## config.mk

```make
export PLATFORM = ihp-sg13g2
export DESIGN_NAME = mux_scan_nto1
export DESIGN_NICKNAME = d
export VERILOG_FILES = /design/src/rtl/mux_scan_nto1.sv
export SDC_FILE = /design/constraint.sdc
export NUM_CORES = 1
export LEC_CHECK = 0
export CAP_MARGIN = 20
export CORE_AREA = 20 20 83 86
export DETAILED_ROUTE_END_ITERATION = 6
export DIE_AREA = 0 0 103 106
export DONT_BUFFER_PORTS = 1
export SYNTH_ARGS = -nofsm -noshare
export SYNTH_HDL_FRONTEND = slang
export SYNTH_SLANG_ARGS = --single-unit
```

## constraint.sdc

```tcl
create_clock -name clk -period 1.5 [get_ports clk]
set_clock_uncertainty 0.05 [all_clocks]
set_input_delay 0.15 -clock clk [delete_from_list [all_inputs] [get_ports clk]]
set_output_delay 0.15 -clock clk [all_outputs]
set_load 0.02 [all_outputs]
```

## src/rtl/mux_scan_nto1.sv

```systemverilog
// N-channel registered multiplexer with a manual select mode and an automatic
// scan mode that holds each channel for DWELL cycles and flags each wrap.
module mux_scan_nto1 #(
  parameter int unsigned N_CH   = 4,
  parameter int unsigned DATA_W = 1,
  parameter int unsigned SEL_W  = 2,
  parameter int unsigned DWELL  = 1
) (
  input  logic                     clk,
  input  logic                     rst_n,
  input  logic [N_CH*DATA_W-1:0]   d,
  input  logic [SEL_W-1:0]         sel,
  input  logic                     mode,
  input  logic                     en,
  output logic [DATA_W-1:0]        out,
  output logic                     out_valid,
  output logic [SEL_W-1:0]         cur_sel,
  output logic                     wrap
);

  localparam int unsigned DcntW = (DWELL > 1) ? $clog2(DWELL) : 1;
  localparam logic [DcntW-1:0] DcntLast = DcntW'(DWELL - 1);
  localparam logic [SEL_W-1:0] PtrLast  = SEL_W'(N_CH - 1);

  logic [DATA_W-1:0] out_q, out_d;
  logic              valid_q, valid_d;
  logic [SEL_W-1:0]  cur_q, cur_d;
  logic              wrap_q, wrap_d;
  logic [SEL_W-1:0]  ptr_q, ptr_d;
  logic [DcntW-1:0]  dcnt_q, dcnt_d;
  logic              mode_q;

  logic              mode_chg;
  logic [SEL_W-1:0]  ptr_eff;
  logic [DcntW-1:0]  dcnt_eff;
  logic [SEL_W-1:0]  idx;
  logic [DATA_W-1:0] chan;
  logic              sel_ok;

  // A mode change restarts the scan from channel 0 within the same cycle.
  assign mode_chg = (mode != mode_q);
  assign ptr_eff  = mode_chg ? '0 : ptr_q;
  assign dcnt_eff = mode_chg ? '0 : dcnt_q;
  assign idx      = mode ? ptr_eff : sel;
  assign sel_ok   = (32'(sel) < N_CH);

  always_comb begin
    chan = '0;
    for (int k = 0; k < int'(N_CH); k++) begin
      if (idx == SEL_W'(k)) chan = d[k*DATA_W +: DATA_W];
    end
  end

  always_comb begin
    out_d   = out_q;
    cur_d   = cur_q;
    valid_d = 1'b0;
    wrap_d  = 1'b0;
    ptr_d   = ptr_eff;
    dcnt_d  = dcnt_eff;
    if (en) begin
      if (!mode) begin
        if (sel_ok) begin
          out_d   = chan;
          cur_d   = sel;
          valid_d = 1'b1;
        end
      end else begin
        out_d   = chan;
        cur_d   = ptr_eff;
        valid_d = 1'b1;
        if (dcnt_eff == DcntLast) begin
          dcnt_d = '0;
          if (ptr_eff == PtrLast) begin
            ptr_d  = '0;
            wrap_d = 1'b1;
          end else begin
            ptr_d = ptr_eff + SEL_W'(1);
          end
        end else begin
          dcnt_d = dcnt_eff + DcntW'(1);
        end
      end
    end
  end

  always_ff @(posedge clk) begin
    if (!rst_n) begin
      out_q   <= '0;
      valid_q <= 1'b0;
      cur_q   <= '0;
      wrap_q  <= 1'b0;
      ptr_q   <= '0;
      dcnt_q  <= '0;
      mode_q  <= 1'b0;
    end else begin
      out_q   <= out_d;
      valid_q <= valid_d;
      cur_q   <= cur_d;
      wrap_q  <= wrap_d;
      ptr_q   <= ptr_d;
      dcnt_q  <= dcnt_d;
      mode_q  <= mode;
    end
  end

  assign out       = out_q;
  assign out_valid = valid_q;
  assign cur_sel   = cur_q;
  assign wrap      = wrap_q;

endmodule

```

==> run_results.csv, run 1 <==
group,metric,value,unit
sta,setup_slack,557.3,ps
cells_and_area,area_growth,5.720,%
routing,route.vias.total,367,
die,dieWidth,103,um
sta,finalSetupViolations,0,
die,fp.coreArea,0.003774,mm2
cells_and_area,diodes,0,
synth,syn_inst,54,
routing,metal4_length,14,um
synth,netlist_area,919.9,um2
worst_setup_path,arrival,940,ps
sta,fmax,1061,MHz
place,dp_hpwl,1173,um
clock_network,cts_resized,0,
cells_and_area,fill_cells,270,
sta,tightest_slew,179.7,ps
synth,postSynthAreaPerCell,17.04,um2
grt,track_usage,0.02033,
routing,drt_iter0_markers,15,
routing,wl_metal2,759,um
grt,grt_antenna_before_repair,0,
outcome,status,"complete, no violations",
die,boundaryPins,15,
worst_setup_path,worstSetupPathType,"reg2reg",
sta,period_share,0.6284,
synth,synth.top_cell.area_share,0.4793,
power_and_ir_drop,vdd_ir_drop_max,0.001111,V
clock_network,clk_pin_slew_worst_paths,60,ps
clock_network,cts_made_buffers,3,
place,io_buffers,0,
synth,yosys_warnings,1,
grt,grt_pass1_wl,2224,um
clock_network,cts_sinks,9,
clock_network,cts_setup_buffers,0,
cells_and_area,final_layout_size_suffix_gt1_frac,0.06250,
sta,drv_fanout,0,
power_and_ir_drop,power.density,479.9,mW/mm2
sta,post-route-min-period,942.7,ps
synth,synth.top_cells.by_area,"dfrbpq_1 (48%), and3_1 (6.9%), mux2_1 (5.9%)",
clock_network,cts_max_path_buffers,2,
routing,wl_per_cell,23.23,um
die,die_area,0.01092,mm2
synth,ys_ff_latch,9,
synth,yosys.area.top_type,"dfrbpq_1",
routing,dr.pass1.iters,2,
routing,vias_per_cell,5.734,
place,gp_congestion,0.4794,
sta,final-hold-violation-count,0,
routing,wirelength,1487,um
synth,yosysUniqueCellTypes,20,
worst_setup_path,critPathCaptureType,"flop",
routing,final_antenna_net_count,0,
clock_network,htreeDepth,1,
synth,yosys.area_share.simple,0.2663,
die,die_h,106,um
sta,drv_slew,0,
synth,synth_xor_area_frac,0.03156,
sta,rsz0062_at_grt,"no",
place,pre_cts_slack,569.3,ps
cells_and_area,layout_common_cells,"dfrbpq_1 (9), tiehi (9)",
hold_path,hp-class,"in2reg",
routing,drc,0,
sta,relSlewSlack,0.9283,
power_and_ir_drop,p_leak,175.5,nW
synth,yosysSeqAreaShare,0.4793,
die,initial_core_util,0.2438,
synth,synth_comb_area_leader,"simple AND/OR/NAND/NOR gates",
grt,overflow,0,
job,drv_cap,0,
clock_network,cts_tree,"done",
sta,tns,0,ps
grt,grt_pass1_vias,360,
die,tap_cells,0,
synth,synth_mux_area_frac,0.05917,
grt,grt_max_degree,12,
cells_and_area,nets,75,
clock_network,clk_latency,160,ps
synth,synth_compound_gate_area_share,0.09069,
worst_setup_path,worst-path-max-fanout,8,
worst_setup_path,crit_required,1490,ps
worst_setup_path,cp-start-kind,"flop",
cells_and_area,fin_util,0.2577,
clock_network,clock-root-buffer,"buf_2",
clock_network,hold_buffers,0,
die,fp-row-count,16,
routing,metal3_length,713,um
==> cell families after synthesis <==
group	after synthesis
muxes	3
xor gates and xnor gates	2
buffers and inverters	6
other	1
AOI/OAI and AO/OA	9
DFF	9
and+or+nand+nor	24
==> worst paths after layout <==
check               startpoint                end  slack, ps  depth (start not counted)
max          mode_q$_SDFF_PN0_   out$_SDFFE_PN0P_        560                          4
min reg2reg  dcnt_q$_SDFF_PN0_  dcnt_q$_SDFF_PN0_        260                          1
min                       mode  mode_q$_SDFF_PN0_         20                          1
max reg2reg  mode_q$_SDFF_PN0_   out$_SDFFE_PN0P_        560                          4
==> power breakdown <==
part	internal, mW	switching (mW)
combinational	0.0161	0.0115
sequential	0.334	0.00975
clock	0.0417	0.0532
total	0.392	0.0745
==> Yosys cell counts (all sizes together) <==
cell type  n
a21oi      3
a22oi      1
and2       2
and3       5
buf        2
dfrbpq     9
inv        4
mux2       3
nand2      2
nand2b     2
nand3      5
nand3b     2
nand4      1
nor2       1
nor2b      4
o21ai      5
tiehi      1
xnor2      2
==> through the flow <==
step	cells	cell area, um2	hold slack [ps]	power [mW]
floorplan	62	978.0	188.8	0.3789
CTS	64	972.5	17.76	0.4711
global route	64	972.5	1.603	0.4845
detailed placement	60	939.9	194.1	0.3771
finish	64	972.5	19.46	0.4667
global placement	60	939.9	194.5	0.3765
==> critical path, stage by stage (launching register included) <==
cell	delay (ps)
dfrbpq_1	270
nand3_1	210
and3_1	140
o21ai_1	80
nand3_1	80
==> metal layers <==
metal,global-route usage,vias up,share of wire
Metal1,-,201,-
Metal2,0.04782,162,0.51
Metal3,0.03522,4,0.48
Metal4,0,0,0.0094
Metal5,0,-,0
==> cell type report <==
| cell class | count | area [um2] | area share |
|---|---|---|---|
| multi-input cells | 38 | 411.9 | 0.4235 |
| flip-flops and latches | 9 | 440.9 | 0.4534 |
| tie cells | 9 | 65.32 | 0.06716 |
| clock buffers | 3 | 27.22 | 0.02799 |
| clock inverters | 1 | 5.443 | 0.005597 |
| inverters | 4 | 21.77 | 0.02239 |
==> state kept, by name, summed over array words and instances (netlist names) <==
register and flops:
cur_sel 2, ptr_q 2, dcnt_q 1, mode_q 1, out 1, out_valid 1, wrap 1
No activity file was read; power rests on OpenSTA's default activity.
==> run 2, diff against run 1 <==
==> constraint.sdc (replaced) <==
create_clock -name clk -period 1 [get_ports clk]
set_clock_uncertainty 0.05 [all_clocks]
set_input_delay 0.1 -clock clk [delete_from_list [all_inputs] [get_ports clk]]
set_output_delay 0.1 -clock clk [all_outputs]
set_load 0.02 [all_outputs]
==> run 2 against run 1 <==
- cell count is 6.3% higher
- via count is 4.9% higher
- non-clock buffer count is 4 higher
- register-to-register slack worse by 490 ps
- critical path type unchanged
- clock power is 51% higher
- sequential power is 50% higher
- largest cell class unchanged
- hold slack worse by 2.5 ps
==> run_results.csv, run 2 (synthesis results as in run 1) <==
group,metric,value,unit
routing,route.vias.total,385,
worst_setup_path,r2r_slack,70,ps
routing,wl_per_cell,23.57,um
power_and_ir_drop,internal_power,0.5963,mW
grt,track_usage,0.02187,
die,boundaryPins,15,
clock_network,cts_resized,0,
clock_network,cts_sinks,9,
routing,final_antenna_net_count,0,
job,drv_cap,0,
place,gp_congestion,0.4794,
worst_setup_path,cp-start-kind,"flop",
routing,drc,0,
clock_network,cts_max_path_buffers,2,
sta,relSlewSlack,0.9324,
cells_and_area,final_layout_size_suffix_gt1_frac,0.05882,
place,io_buffers,0,
power_and_ir_drop,p_leak,173.1,nW
clock_network,cts_tree,"done",
place,pre_cts_slack,72.26,ps
clock_network,clk_latency,160,ps
hold_path,hold_path_depth,2,
hold_path,min_to,"ptr_q[0]$_SDFF_PN0_",
grt,grt_pass1_vias,393,
worst_setup_path,worstPathCellList,"nand3_1, and3_1, o21ai_1, nand3_1",
routing,vias_per_cell,5.662,
sta,setup_slack,66.80,ps
grt,overflow,0,
worst_setup_path,reg2reg_depth,4,
clock_network,cts_made_buffers,3,
grt,grt_antenna_before_repair,0,
die,die_area,0.01092,mm2
power_and_ir_drop,switching_share,0.1640,
worst_setup_path,cp_common_cell,"nand3_1",
worst_setup_path,worst-path-max-fanout,8,
sta,fmax,1072,MHz
hold_path,min_from,"mode",
place,dp_hpwl,1171,um
clock_network,clk_pin_slew_worst_paths,60,ps
routing,wl_metal2,807,um
sta,final-hold-violation-count,0,
die,dieWidth,103,um
sta,post-route-min-period,933.2,ps
die,fp.coreArea,0.003774,mm2
sta,rsz0062_at_grt,"no",
power_and_ir_drop,p_sw,0.1170,mW
cells_and_area,area_growth,12.82,%
grt,grt_pass1_wl,2455,um
die,initial_core_util,0.2438,
worst_setup_path,reg2reg_to,"out$_SDFFE_PN0P_",
sta,drv_fanout,0,
clock_network,clock-root-buffer,"buf_2",
worst_setup_path,arrival,930,ps
worst_setup_path,critPathBufInv,0,
cells_and_area,layout_common_cells,"dfrbpq_1 (9), tiehi (9)",
worst_setup_path,crit_family,"simple AND/OR/NAND/NOR gates",
worst_setup_path,critPathCaptureType,"flop",
power_and_ir_drop,power.density,687.5,mW/mm2
worst_setup_path,r2r_start,"mode_q$_SDFF_PN0_",
sta,finalSetupViolations,0,
grt,grt_max_degree,12,
cells_and_area,fin_util,0.2750,
routing,wirelength,1603,um
worst_setup_path,crit_required,990,ps
power_and_ir_drop,comb_power_share,0.075,
sta,drv_slew,0,
routing,metal4_length,8,um
die,tap_cells,0,
worst_setup_path,max_stage_delay,270,ps
power_and_ir_drop,p_clk_frac,0.202,
worst_setup_path,cp_slowest_cell,"dfrbpq_1",
cells_and_area,nets,79,
clock_network,htreeDepth,1,
sta,tightest_slew,169.5,ps
outcome,status,"complete, no violations",
power_and_ir_drop,p_seq_frac,0.723,
die,fp-row-count,16,
routing,drt_iter0_markers,16,
die,die_h,106,um
sta,period_share,0.9332,
power_and_ir_drop,vdd_ir_drop_max,0.001807,V
hold_path,hp-class,"in2reg",
routing,metal3_length,787,um
cells_and_area,diodes,0,
worst_setup_path,worstSetupPathType,"reg2reg",
routing,dr.pass1.iters,2,
sta,tns,0,ps
## run 2: area by class of cell
| cell class | count | area [um2] |
|---|---|---|
| fill | 264 | 2736 |
| sequential | 9 | 440.9 |
| multi-input combinational | 38 | 411.9 |
| timing repair buffer | 4 | 65.32 |
| tie | 9 | 65.32 |
| clock buffer | 3 | 27.22 |
| inverter | 4 | 21.77 |
| clock inverter | 1 | 5.443 |
## run 2: timing repair
item,CTS,global route
hold endpoints to repair,8,0
hold buffers,4,0
setup buffers,0,0
## run 2: worst max path at each step
stage                       from                  end  slack [ps]  depth (start not counted)
2_1_floorplan  mode_q$_SDFF_PN0_     out$_SDFFE_PN0P_         160                          4
3_3_place_gp   mode_q$_SDFF_PN0_  ptr_q[1]$_SDFF_PN0_         120                          4
3_5_place_dp   mode_q$_SDFF_PN0_     out$_SDFFE_PN0P_          70                          4
4_1_cts        mode_q$_SDFF_PN0_     out$_SDFFE_PN0P_          50                          4
5_1_grt        mode_q$_SDFF_PN0_     out$_SDFFE_PN0P_           3                          4
6_report       mode_q$_SDFF_PN0_     out$_SDFFE_PN0P_          70                          4
## run 2: power groups by stage
| stage | Combinational, mW | Clock (mW) | Sequential, mW |
|---|---|---|---|
| global placement | 0.0405 | 0 | 0.524 |
| CTS | 0.0534 | 0.147 | 0.517 |
| global route | 0.0593 | 0.160 | 0.517 |
| detailed placement | 0.0408 | 0 | 0.525 |
| finish | 0.0536 | 0.144 | 0.516 |
| floorplan | 0.0474 | 0 | 0.521 |
## run 2: through the flow
step	cell area, um2	instances	power (mW)	hold slack, ps
finish	1038	68	0.7135	16.93
global route	1038	68	0.7361	23.27
CTS	1038	68	0.7174	18.14
detailed placement	939.9	60	0.5656	144.0
global placement	939.9	60	0.5648	144.5
floorplan	978.0	62	0.5684	138.8
## run 2: per-layer routing
layer	share of wire	global-route usage	up-vias
Metal2	0.50	0.05057	174
Metal4	0.0050	0	0
Metal1	-	-	209
Metal3	0.49	0.03851	2
Metal5	0	0	-
==> run 3, diff against run 2 <==
==> constraint.sdc (replaced) <==
create_clock -name clk -period 0.89 [get_ports clk]
set_clock_uncertainty 0.05 [all_clocks]
set_input_delay 0.089 -clock clk [delete_from_list [all_inputs] [get_ports clk]]
set_output_delay 0.089 -clock clk [all_outputs]
set_load 0.02 [all_outputs]
==> run 3 against run 2 <==
- the flow now finishes with violations (hold timing)
- maximum frequency rose by 11%
- sequential cell count did not move
- cell count rose by 4.4%
- register-to-register slack barely moved
- core utilization rose by 0.38 points
- via count rose by 2.1%
- largest power group unchanged
- critical path depth rose by 1
- power rose by 12%
- global-route usage rose by 0.13 points
- critical endpoint is now ptr_q[0]$_SDFF_PN0_
- largest cell class unchanged
==> run_results.csv, run 3 (synthesis results as in run 1) <==
group,metric,value,unit
sta,tightest_slew,151.0,ps
job,drv_cap,0,
routing,dr.pass1.iters,2,
worst_setup_path,crit_family,"flip-flops",
clock_network,cts_tree,"done",
clock_network,clk_latency,160,ps
grt,grt_pass1_vias,390,
routing,drc,0,
cells_and_area,final_common_cell,"tiehi",
worst_setup_path,worstSetupPathType,"reg2reg",
worst_setup_path,r2r_slack,50,ps
die,initial_core_util,0.2438,
die,tap_cells,0,
grt,gr-usage-metal4,0,
power_and_ir_drop,p_leak,173.6,nW
sta,post-route-min-period,838.1,ps
outcome,status,"finished, violations left",
place,gp_congestion,0.4818,
worst_setup_path,arrival,830,ps
routing,wirelength,1672,um
grt,grt_max_degree,12,
cells_and_area,diodes,0,
place,io_buffers,0,
routing,drt_iter0_markers,20,
die,boundaryPins,15,
worst_setup_path,reg2reg_to,"ptr_q[0]$_SDFF_PN0_",
sta,drv_slew,0,
grt,top_usage_layer,"Metal2",
grt,track_usage,0.02322,
worst_setup_path,reg2reg_depth,5,
die,fp-row-count,16,
grt,overflow,0,
sta,tns,0,ps
hold_path,hold_path_depth,1,
sta,whs,-40.22,ps
worst_setup_path,critPathBufInv,1,
cells_and_area,final_layout_size_suffix_gt1_frac,0.1127,
sta,final-hold-violation-count,8,
die,die_area,0.01092,mm2
sta,relSlewSlack,0.9398,
clock_network,cts_made_buffers,3,
grt,grt_pass1_wl,2548,um
die,fp.coreArea,0.003774,mm2
worst_setup_path,cp-start-kind,"flop",
routing,route.vias.total,393,
sta,period_share,0.9416,
sta,fmax,1193,MHz
worst_setup_path,max_stage_delay,210,ps
sta,drv_fanout,0,
worst_setup_path,worst-path-max-fanout,3,
worst_setup_path,worstPathCellList,"buf_1, xnor2_1, mux2_1, a22oi_1, nor2b_1",
die,die_h,106,um
cells_and_area,nets,82,
worst_setup_path,r2r_start,"ptr_q[0]$_SDFF_PN0_",
clock_network,hold_buffers,2,
clock_network,htreeDepth,1,
grt,grt_use_metal2,0.05655,
clock_network,cts_max_path_buffers,2,
die,dieWidth,103,um
sta,finalSetupViolations,0,
clock_network,clock-root-buffer,"buf_2",
grt,metal3_usage,0.03884,
routing,wl_per_cell,23.55,um
clock_network,clk_pin_slew_worst_paths,60,ps
routing,vias_per_cell,5.535,
hold_path,min_from,"rst_n",
cells_and_area,fin_util,0.2788,
cells_and_area,layout_common_cells,"tiehi (9), dfrbpq_1 (7)",
worst_setup_path,cp_slowest_cell,"dfrbpq_1",
routing,final_antenna_net_count,0,
clock_network,cts_sinks,9,
place,dp_hpwl,1258,um
grt,grt_antenna_before_repair,0,
outcome,violations,"hold timing",
worst_setup_path,crit_required,880,ps
power_and_ir_drop,vdd_ir_drop_max,0.003438,V
sta,rsz0062_at_grt,"no",
hold_path,hp-class,"in2reg",
worst_setup_path,critPathCaptureType,"flop",
power_and_ir_drop,power.density,757.8,mW/mm2
cells_and_area,area_growth,14.40,%
hold_path,min_to,"cur_sel[1]$_SDFFE_PN0P_",
run 3: cell types whose count changed in the layout (fill, tap and decap cells not counted):
cell	before	now
dfrbpq_2	0	2
dfrbpq_1	9	7
a21oi_2	0	1
a21oi_1	3	2
dlygate4sd3_1	4	2
buf_2	3	4
buf_1	0	4
run 3: through the flow:
| step | power, mW | cell area [um2] | setup WS [ps] | cells |
|---|---|---|---|---|
| final | 0.7974 | 1052 | 51.94 | 71 |
| after global routing | 0.8212 | 1052 | 2.479 | 71 |
| after detailed placement | 0.6397 | 968.9 | 35.55 | 64 |
| after CTS | 0.8001 | 1034 | 8.849 | 70 |
| after global placement | 0.6374 | 968.9 | 62.86 | 64 |
| after floorplan | 0.6386 | 978.0 | 45.42 | 62 |
run 3: per-layer routing:
layer,wire length [um],share of wire,vias up
Metal3,765,0.46,4
Metal5,0,0,-
Metal4,26,0.016,0
Metal1,-,-,215
Metal2,880,0.53,174
run 3: layout make-up:
| type | instances | area (um2) |
|---|---|---|
| fill | 259 | 2722 |
| sequential | 9 | 444.5 |
| multi-input combinational | 38 | 417.3 |
| timing repair buffer | 7 | 70.76 |
| tie | 9 | 65.32 |
| clock buffer | 3 | 27.22 |
| inverter | 4 | 21.77 |
| clock inverter | 1 | 5.443 |
run 3: report_power, final:
group / total (mW) / switching (mW) / internal [mW]
registers: 0.579 / 0.0143 / 0.565
clock network: 0.158 / 0.0876 / 0.0703
logic: 0.0604 / 0.0258 / 0.0346
total: 0.797 / 0.128 / 0.670
run 3: worst max-delay path by stage:
stage,from,end,cells after the start
after floorplan,mode_q$_SDFF_PN0_,out$_SDFFE_PN0P_,4
after global placement,mode_q$_SDFF_PN0_,out$_SDFFE_PN0P_,5
after detailed placement,mode_q$_SDFF_PN0_,out$_SDFFE_PN0P_,5
after CTS,mode_q$_SDFF_PN0_,out$_SDFFE_PN0P_,5
after global routing,ptr_q[0]$_SDFF_PN0_,ptr_q[1]$_SDFF_PN0_,4
final,ptr_q[0]$_SDFF_PN0_,ptr_q[0]$_SDFF_PN0_,5
run 3: worst register-to-register path: stages (launching register included):
cell,delay (ps)
dfrbpq_1,210
buf_1,110
xnor2_1,110
mux2_1,110
a22oi_1,70
nor2b_1,60
run 3: repair_timing:
action                                  in CTS  in global routing
setup buffers                                0                  1
gates resized for setup                      0                  4
endpoints found under the setup margin       0                  3
endpoints found under the hold margin        8                  8
